`config.mk`:
```
export PLATFORM = ihp-sg13g2
export DESIGN_NAME = pcpi_result_serializer_flat
export DESIGN_NICKNAME = d
export VERILOG_FILES = /design/src/rtl/pcpi_result_serializer_if.sv /design/src/rtl/pcpi_result_serializer.sv /design/src/flat_wrapper.sv
export SDC_FILE = /design/constraint.sdc
export NUM_CORES = 1
export LEC_CHECK = 0
export BUFFER_PORTS_ARGS = -buffer_cell sg13g2_buf_1
export CORE_MARGIN = 20
export CORE_UTILIZATION = 30
export DETAILED_ROUTE_END_ITERATION = 6
export GPL_ROUTABILITY_DRIVEN = 0
export HOLD_SLACK_MARGIN = 0.02
export PLACE_DENSITY = 0.51
export SETUP_SLACK_MARGIN = 0.4
export SLEW_MARGIN = 15
export SYNTH_ARGS = -nofsm -noshare
export SYNTH_HDL_FRONTEND = slang
export SYNTH_SLANG_ARGS = --single-unit
```
`constraint.sdc`:
```
create_clock -name clk -period 1 [get_ports clk]
set_input_delay 0.15 -clock clk [delete_from_list [all_inputs] [get_ports clk]]
set_output_delay 0.15 -clock clk [all_outputs]
set_load 0.02 [all_outputs]
```
`src/rtl/pcpi_result_serializer_if.sv`:
```
// pcpi_result_serializer_if: coprocessor result and host nibble-pin bundle
interface pcpi_result_serializer_if #(parameter int DATA_W = 32);
  logic              pcpi_ready;
  logic              pcpi_wr;
  logic [DATA_W-1:0] pcpi_rd;
  logic              nib_ack;
  logic [3:0]        nib_out;
  logic              nib_valid;
  logic              busy;
  logic              done;
  logic              overflow;
  modport master (
    output pcpi_ready, pcpi_wr, pcpi_rd, nib_ack,
    input  nib_out, nib_valid, busy, done, overflow
  );
  modport slave (
    input  pcpi_ready, pcpi_wr, pcpi_rd, nib_ack,
    output nib_out, nib_valid, busy, done, overflow
  );
endinterface

```
`src/rtl/pcpi_result_serializer.sv`:
```
// pcpi_result_serializer: streams a captured PCPI result LSB nibble first over an acked 4-bit pin bus; RESULT_PARITY_EN appends an XOR parity nibble
module pcpi_result_serializer #(
  parameter int DATA_W = 32
) (
  input logic clk,
  input logic rst,
  pcpi_result_serializer_if.slave bus
);
  localparam int NIBBLES = DATA_W / 4;
  localparam int CNT_W   = $clog2(NIBBLES + 1);
`ifdef RESULT_PARITY_EN
  localparam int SH_W = DATA_W + 4;
  localparam int LAST = NIBBLES;
`else
  localparam int SH_W = DATA_W;
  localparam int LAST = NIBBLES - 1;
`endif
  typedef enum logic {IDLE, SEND} state_t;
  state_t           state, state_nxt;
  logic [SH_W-1:0]  shreg, load_word;
  logic [CNT_W-1:0] cnt;
  logic             s1, s2, s3;
  logic             done_q, ovf_q;
  logic             capture, ack_rise, last_ack;
  assign capture  = bus.pcpi_ready & bus.pcpi_wr;
  assign ack_rise = s2 & ~s3;
  assign last_ack = (state == SEND) && ack_rise && (cnt == CNT_W'(LAST));
`ifdef RESULT_PARITY_EN
  logic [3:0] par;
  // parity nibble rides above the data so plain right shifts expose it last
  always_comb begin
    par = '0;
    for (int i = 0; i < NIBBLES; i++) par ^= bus.pcpi_rd[i*4 +: 4];
  end
  assign load_word = {par, bus.pcpi_rd};
`else
  assign load_word = bus.pcpi_rd;
`endif
  // ack synchronizer plus history flop for edge detection
  always_ff @(posedge clk) begin
    if (rst) {s1, s2, s3} <= 3'b000;
    else     {s1, s2, s3} <= {bus.nib_ack, s1, s2};
  end
  // state register
  always_ff @(posedge clk) begin
    if (rst) state <= IDLE;
    else     state <= state_nxt;
  end
  // next state: a capture starts a stream, the final ack ends it
  always_comb begin
    state_nxt = (state == IDLE) ? (capture ? SEND : IDLE) : (last_ack ? IDLE : SEND);
  end
  // shift register and nibble index; captures during SEND never reload
  always_ff @(posedge clk) begin
    if (rst) begin
      shreg <= '0;
      cnt   <= '0;
    end else if (state == IDLE && capture) begin
      shreg <= load_word;
      cnt   <= '0;
    end else if (state == SEND && ack_rise && !last_ack) begin
      shreg <= shreg >> 4;
      cnt   <= cnt + CNT_W'(1);
    end
  end
  // done pulse and sticky overflow, which a fresh accepted capture clears
  always_ff @(posedge clk) begin
    if (rst) begin
      done_q <= 1'b0;
      ovf_q  <= 1'b0;
    end else begin
      done_q <= last_ack;
      ovf_q  <= capture ? (state == SEND) : ovf_q;
    end
  end
  // outputs; nib_out reads zero whenever nothing is being offered
  always_comb begin
    bus.nib_valid = (state == SEND);
    bus.busy      = (state == SEND);
    bus.nib_out   = (state == SEND) ? shreg[3:0] : 4'h0;
    bus.done      = done_q;
    bus.overflow  = ovf_q;
  end
endmodule

```
`src/flat_wrapper.sv`:
```
// flat-port wrapper written by rule: the top's interface ports become plain ports
module pcpi_result_serializer_flat 
#(
  parameter int DATA_W = 32
)
  (clk, rst, bus_pcpi_ready, bus_pcpi_wr, bus_pcpi_rd, bus_nib_ack, bus_nib_out, bus_nib_valid, bus_busy, bus_done, bus_overflow);
  pcpi_result_serializer_if #(.DATA_W(DATA_W)) bus_i ();
  input logic clk;
  input logic rst;
  input wire logic [$bits(bus_i.pcpi_ready)-1:0] bus_pcpi_ready;
  input wire logic [$bits(bus_i.pcpi_wr)-1:0] bus_pcpi_wr;
  input wire logic [$bits(bus_i.pcpi_rd)-1:0] bus_pcpi_rd;
  input wire logic [$bits(bus_i.nib_ack)-1:0] bus_nib_ack;
  output wire logic [$bits(bus_i.nib_out)-1:0] bus_nib_out;
  output wire logic [$bits(bus_i.nib_valid)-1:0] bus_nib_valid;
  output wire logic [$bits(bus_i.busy)-1:0] bus_busy;
  output wire logic [$bits(bus_i.done)-1:0] bus_done;
  output wire logic [$bits(bus_i.overflow)-1:0] bus_overflow;
  assign bus_i.pcpi_ready = bus_pcpi_ready;
  assign bus_i.pcpi_wr = bus_pcpi_wr;
  assign bus_i.pcpi_rd = bus_pcpi_rd;
  assign bus_i.nib_ack = bus_nib_ack;
  assign bus_nib_out = bus_i.nib_out;
  assign bus_nib_valid = bus_i.nib_valid;
  assign bus_busy = bus_i.busy;
  assign bus_done = bus_i.done;
  assign bus_overflow = bus_i.overflow;
  pcpi_result_serializer #(.DATA_W(DATA_W)) u_core (.clk(clk), .rst(rst), .bus(bus_i));
endmodule
```
==> impl_results.rst, run 1 <==
.. list-table::
   :header-rows: 1

   * - Metric
     - Value
   * - Worst-Skew Late Latency
     - 0.23 ns
   * - Commonest cells after routing, fill and taps aside
     - 52 x sg13g2_buf_1, 42 x sg13g2_tiehi, 36 x sg13g2_dfrbpq_1
   * - Setup_tns
     - 0 ns
   * - Crit start category
     - flip-flop
   * - Outcome
     - completed
   * - Worst reg2reg startpoint
     - u_core.bus.busy$_SDFF_PP0_
   * - Leftover overflow at the end of global routing
     - 0
   * - IO Count
     - 45
   * - Flops & latches, synth
     - 42
   * - Worst-path clk slew
     - 0.05 ns
   * - Number of CTS-inserted buffers
     - 9
   * - Number of optimization iterations in the first detailed-route pass
     - 4
   * - Average wire length per cell after detail routing
     - 23.8 µm
   * - Overall routed net length
     - 7860 µm
   * - Required time worst endpoint
     - 1.10 ns
   * - Well Taps
     - 0
   * - Kind of capture point of the worst setup path
     - flip-flop
   * - Max Clock Freq
     - 1.04 GHz
   * - Starting Density
     - 30.9%
   * - Yosys warnings
     - 1
   * - Number of max-fanout violations in the final report
     - 0
   * - Synthesized area
     - 3550 µm²
   * - Synthesized area divided by synthesized cell count
     - 17.9 µm²
   * - Cell type with the highest occurrence count on the critical path
     - sg13g2_a21oi_2
   * - Die ar.
     - 22,100 µm²
   * - Hold-fix buffers, CTS
     - 0
   * - Slew HR
     - 93.6%
   * - Count of buffers from port buffering
     - 44
   * - Measured slew at the worst slew-check pin
     - 0.162 ns
   * - Number of levels the H-tree was split into
     - 3
   * - Worst Reg-to-Reg Cells
     - 7
   * - Iteration-0 DRC count of the detailed router
     - 58
   * - Worst setup slack after layout
     - 0.0414 ns
   * - Critical path launch point
     - u_core.bus.busy$_SDFF_PP0_
   * - Fin crit share
     - 95.9%
   * - DRC errors left
     - 0
   * - Net count of the finished layout
     - 363
   * - Via/cell ratio
     - 5.32
   * - Global-route wire length before repair
     - 11,900 µm
   * - Number of hold-slack violations in the final timing report
     - 0
   * - CTS tree
     - done
   * - Tmin final
     - 0.959 ns
   * - Number of routed nets with antenna violations
     - 0
   * - Combinational group share of total power
     - 8.9%
   * - Final worst hold slack
     - 0.0588 ns
   * - RSZ-0062 raised after global routing
     - yes
   * - Die X-Extent
     - 149 µm
   * - Area growth from synthesis to layout
     - 49.4%
   * - Number of max-slew violations in the final report
     - 0
   * - Max capacitance violation total
     - 0
   * - Buffer depth of the longest clock path
     - 2
   * - Detailed-route via count
     - 1,757
   * - Pin count of the biggest net entering global routing
     - 9
   * - Worst r2r dst
     - u_core.shreg[6]$_SDFFE_PP0P_
   * - Finish-stage setup viols
     - 0
   * - Worst reg2reg setup slack
     - 0.04 ns
   * - Final cell area excluding filler cells
     - 5300 µm²
   * - Most common library cell in the layout ignoring fill and taps
     - sg13g2_buf_1
   * - Cell type with the highest aggregate area in the netlist
     - sg13g2_dfrbpq_1
   * - Cell chosen for the clock root
     - sg13g2_buf_4
   * - Highest cell delay on the worst timing path
     - 0.20 ns
   * - Placed Instance Area
     - 4390 µm²
   * - Global-route total usage across every layer
     - 4.96%
   * - Cell with the largest stage delay on the worst path
     - sg13g2_dfrbpq_2
   * - Peak VDD IR
     - 4.62 mV
   * - Cell Pwr Density
     - 649 nW/µm²
   * - Switching Share
     - 16.7%
   * - Via count of the first global-routing pass
     - 1,841
   * - Number of antenna violations at the first check in global routing
     - 0
   * - Clock sinks
     - 42
   * - Worst Clk Skew
     - 0.00407 ns
   * - Cell variety after synth
     - 22
   * - Sequential fraction of the synthesis area
     - 58.0%
   * - Arrival time of data at the critical path endpoint
     - 1.05 ns
   * - Total power
     - 3440 µW
   * - Core Rows
     - 28
   * - Sum of routed wire segments on Metal2
     - 4490 µm
   * - Share of total power in the clock network
     - 21.9%
   * - Worst Setup Path Type
     - flip-flop to flip-flop
   * - Flop pwr share
     - 69.2%
   * - Static leakage power
     - 0.421 µW
   * - Total internal power
     - 2860 µW
   * - Number of cells on the worst hold path
     - 2
   * - Tightest Hold Check Type
     - primary input to flip-flop
   * - Net load switching power
     - 573 µW
   * - Synth top area share
     - 58.0%
   * - Final antenna diode count
     - 0
   * - Fraction of layout instances using a drive strength above 1
     - 22.4%
   * - Core footprint
     - 11,500 µm²
   * - Worst setup slack after placement
     - -0.0170 ns
   * - Chain of cells forming the critical path
     - nand3b_1, buf_4, a21oi_2, buf_1, buf_2, a21oi_2, a221oi_1
   * - Y dimension of the die
     - 149 µm
   * - Synth area leaders
     - sg13g2_dfrbpq_1 58%, sg13g2_a21oi_1 9.0%, sg13g2_a22oi_1 8.0%
   * - Metal4 Wirelength
     - 21 µm
   * - Post-Synthesis Cells
     - 198
   * - DPL Wire Length
     - 5840 µm
   * - Total length of routed Metal3 wires
     - 3350 µm
   * - Critical path capture point
     - u_core.shreg[6]$_SDFFE_PP0P_
   * - Peak fanout along the critical path
     - 3
## area by class of cell
type / instances / area [µm²]
inverters: 3 / 16.3
multi-input cells: 132 / 1320
repair buffers: 96 / 1420
tie cells: 42 / 305
fillers: 700 / 6180
clock inverters: 6 / 32.7
flip-flops and latches: 42 / 2070
clock buffers: 9 / 131
## state kept, by name, summed over array words and instances (netlist names)
name and cells:
u_core.shreg 32, u_core.cnt 4, u_core.bus.busy 1, u_core.bus.done 1, u_core.bus.overflow 1, u_core.s1 1, u_core.s2 1, u_core.s3 1
## worst min-delay path by stage
stage	slack (ns)	startpoint	end
3_3_place_gp	0.25	u_core.s1$_SDFF_PP0_	u_core.s2$_SDFF_PP0_
5_1_grt	0.04	bus_nib_ack	u_core.s1$_SDFF_PP0_
4_1_cts	0.05	bus_nib_ack	u_core.s1$_SDFF_PP0_
2_1_floorplan	0.24	bus_nib_ack	u_core.s1$_SDFF_PP0_
6_report	0.06	bus_nib_ack	u_core.s1$_SDFF_PP0_
3_5_place_dp	0.26	u_core.s1$_SDFF_PP0_	u_core.s2$_SDFF_PP0_
## power by group through the flow
stage / Clock, µW / Combinational (µW) / Sequential [µW]
after floorplan: 0 / 129 / 2400
after global placement: 0 / 218 / 2410
after detailed placement: 0 / 221 / 2410
after CTS: 779 / 245 / 2380
after global routing: 835 / 334 / 2380
final: 753 / 304 / 2380
## what timing repair did
item                                    in CTS  in global routing
setup buffers                                5                  6
resized for setup                           43                 39
pin swaps                                   24                 32
endpoints found under the setup margin      46                 48
## through the flow
step,std cells,util (%)
floorplan,239,-
global placement,302,38.1
detailed placement,304,38.2
CTS,324,41.9
global route,330,46.1
finish,330,46.1
## worst max-delay path: cells and delay by family, from the launching register on
family | cells | cell delay [ns]
buf+inv | 3 | 0.28
compound gates | 3 | 0.25
flops | 1 | 0.20
simple gates | 1 | 0.09
## Yosys cell counts
| master | count |
|---|---|
| sg13g2_buf_1 | 12 |
| sg13g2_nor2_1 | 4 |
| sg13g2_a21o_1 | 1 |
| sg13g2_nand3b_1 | 2 |
| sg13g2_o21ai_1 | 3 |
| sg13g2_and2_1 | 7 |
| sg13g2_buf_8 | 3 |
| sg13g2_buf_2 | 2 |
| sg13g2_a21oi_1 | 35 |
| sg13g2_nor2b_1 | 5 |
| sg13g2_nand3_1 | 31 |
| sg13g2_buf_4 | 3 |
| sg13g2_a221oi_1 | 1 |
| sg13g2_nor4_1 | 2 |
| sg13g2_dfrbpq_1 | 42 |
| sg13g2_nand2_1 | 10 |
| sg13g2_inv_1 | 3 |
| sg13g2_a21oi_2 | 1 |
| sg13g2_nor3_1 | 3 |
| sg13g2_nand4_1 | 1 |
| sg13g2_tiehi | 1 |
| sg13g2_a22oi_1 | 26 |
## metal layers
layer	global-route usage, %	part of all wire [%]
Metal3	7.99	43
Metal4	0	0.27
Metal5	0	0
Metal2	12.4	57
## logic make-up (layout without fill, tap and decap cells)
group / count (synthesis) / count (layout) / share of synthesized area, %
flops: 42 / 42 / 58.0
other cells: 1 / 42 / 0.205
simple gates: 65 / 65 / 16.3
compound gates: 67 / 67 / 18.9
buf+inv: 23 / 114 / 6.65
Power figures use the tool's default switching activity.
==> inputs of run 2 (changes only) <==
- CORE_UTILIZATION: 30 -> 25
- PLACE_DENSITY: 0.51 -> 0.44
==> run 2 against run 1 <==
  * Sequential power is essentially flat
  * Die area grew 14%
  * Non-clock buffer count grew 8
  * Cell area shrank 4.7%
  * The run now ends with negative setup slack unresolved
  * Combinational power shrank 12%
  * Sequential cell count is the same
  * Worst hold slack gained 0.0091 ns
  * Wire length shrank 1.8%
  * Utilization shrank 8.6 points
  * Clock-buffer cell count is the same
==> impl_results.rst, run 2 (synthesized netlist as in run 1, its figures left out) <==
.. list-table::
   :header-rows: 1

   * - Metric
     - Value
   * - Peak fanout along the critical path
     - 4
   * - Measured slew at the worst slew-check pin
     - 0.151 ns
   * - Number of optimization iterations in the first detailed-route pass
     - 4
   * - Final worst hold slack
     - 0.0679 ns
   * - Worst Clk Skew
     - 0.00468 ns
   * - Number of CTS-inserted buffers
     - 9
   * - Leftover overflow at the end of global routing
     - 0
   * - Number of antenna violations at the first check in global routing
     - 0
   * - Cell chosen for the clock root
     - sg13g2_buf_4
   * - Required time worst endpoint
     - 1.09 ns
   * - Detailed-route via count
     - 1,800
   * - Kind of capture point of the worst setup path
     - flip-flop
   * - Registers with the most flip-flops
     - u_core.shreg: 32 flops, u_core.cnt: 4 flops
   * - IO Count
     - 45
   * - Final antenna diode count
     - 0
   * - Area growth from synthesis to layout
     - 42.4%
   * - Buffer depth of the longest clock path
     - 2
   * - Most common library cell in the layout ignoring fill and taps
     - sg13g2_buf_1
   * - Global-route total usage across every layer
     - 4.34%
   * - Via/cell ratio
     - 5.33
   * - Via count of the first global-routing pass
     - 1,971
   * - Worst-Skew Late Latency
     - 0.23 ns
   * - Net count of the finished layout
     - 371
   * - Max Clock Freq
     - 0.996 GHz
   * - Core footprint
     - 13,400 µm²
   * - CTS tree
     - done
   * - Violations in the final reports
     - negative setup slack
   * - Number of hold-slack violations in the final timing report
     - 0
   * - HP Start
     - bus_nib_ack
   * - Count of buffers from port buffering
     - 44
   * - Starting Density
     - 26.4%
   * - Number of levels the H-tree was split into
     - 3
   * - Number of max-fanout violations in the final report
     - 0
   * - Tmin final
     - 1.00 ns
   * - Fin crit share
     - 100%
   * - DRC errors left
     - 0
   * - DPL Wire Length
     - 6050 µm
   * - Arrival time of data at the critical path endpoint
     - 1.10 ns
   * - Register bank with the most flops
     - u_core.shreg
   * - Die X-Extent
     - 159 µm
   * - Filler Cells Inserted
     - 880
   * - Number of max-slew violations in the final report
     - 0
   * - Worst Setup Path Type
     - flip-flop to flip-flop
   * - Finish-stage setup viols
     - 2
   * - Worst setup slack after layout
     - -0.00414 ns
   * - Crit start category
     - flip-flop
   * - Clock sinks
     - 42
   * - Number of flip-flops under the largest register name
     - 32
   * - RSZ-0062 raised after global routing
     - yes
   * - Fraction of layout instances using a drive strength above 1
     - 18.3%
   * - Outcome
     - finished with violations
   * - Die ar.
     - 25,300 µm²
   * - Worst-path clk slew
     - 0.05 ns
   * - Hold-fix buffers, CTS
     - 0
   * - Slew HR
     - 94.0%
   * - Well Taps
     - 0
   * - Critical path launch point
     - u_core.s2$_SDFF_PP0_
   * - Setup_tns
     - -0.00655 ns
   * - Average wire length per cell after detail routing
     - 22.8 µm
   * - Commonest cells after routing, fill and taps aside
     - 67 x sg13g2_buf_1, 42 x sg13g2_tiehi, 39 x sg13g2_dfrbpq_1
   * - Core Rows
     - 30
   * - Tightest Hold Check Type
     - primary input to flip-flop
   * - Number of routed nets with antenna violations
     - 0
   * - Overall routed net length
     - 7720 µm
   * - Cell Pwr Density
     - 672 nW/µm²
   * - Y dimension of the die
     - 159 µm
   * - Iteration-0 DRC count of the detailed router
     - 74
   * - Worst reg2reg startpoint
     - u_core.s2$_SDFF_PP0_
   * - Static leakage power
     - 0.549 µW
   * - Peak VDD IR
     - 8.27 mV
   * - Pin count of the biggest net entering global routing
     - 9
   * - Max capacitance violation total
     - 0
   * - Global-route wire length before repair
     - 12,400 µm
[run 2: layout make-up]
cell class              count  area (µm²)  share of cell area, %
inverters                   3        16.3                  0.323
clock inverters             6        32.7                  0.647
clock buffers               9         131                   2.59
repair buffers            104        1200                   23.7
tie cells                  42         305                   6.04
flip-flops and latches     42        2060                   40.9
multi-input cells         132        1310                   25.9
[run 2: worst max-delay path, cell delays in order, from the launching register on]
cell             delay [ns]
sg13g2_dfrbpq_1        0.19
sg13g2_nand3b_1        0.11
sg13g2_buf_4           0.11
sg13g2_a21oi_2         0.11
sg13g2_buf_8           0.12
sg13g2_buf_8           0.07
sg13g2_a21oi_2         0.05
sg13g2_a221oi_1        0.12
[run 2: report_power, final]
group / switching [µW] / total, µW / internal, µW
registers: 22.2 / 2380 / 2350
logic: 139 / 267 / 128
clock network: 400 / 749 / 349
total: 561 / 3390 / 2830
[run 2: per-layer routing]
layer	vias to the layer above	GRT usage, %	wire length [µm]
Metal5	-	0	20
Metal4	2	0	29
Metal3	9	7.29	3400
Metal2	793	10.4	4270
Metal1	996	-	-
[run 2: worst paths after layout]
kind | endpoint | slack [ns] | cells after the start
max | u_core.shreg[6]$_SDFFE_PP0P_ | -0.004 | 7
min | u_core.s1$_SDFF_PP0_ | 0.07 | 2
max reg2reg | u_core.shreg[6]$_SDFFE_PP0P_ | -0.004 | 7
min reg2reg | u_core.s2$_SDFF_PP0_ | 0.26 | 1
[run 2: per-stage QoR]
step / util (%) / area [µm²] / instances / total power, µW / setup WS [ns]
CTS: 37.0 / 4980 / 335 / 3430 / -0.0247
detailed placement: 32.7 / 4390 / 311 / 2620 / -0.0415
floorplan: - / 3900 / 239 / 2530 / -0.0267
finish: 37.6 / 5050 / 338 / 3390 / -0.00414
global placement: 32.7 / 4390 / 311 / 2630 / -0.0569
global route: 37.6 / 5050 / 338 / 3530 / -0.0979
[run 2: timing repair]
| action | CTS | global route |
|---|---|---|
| resized for setup | 45 | 11 |
| hold endpoints to repair | 0 | 0 |
| setup buffers | 9 | 3 |
| setup endpoints to repair | 46 | 46 |
| pin swaps | 25 | 15 |
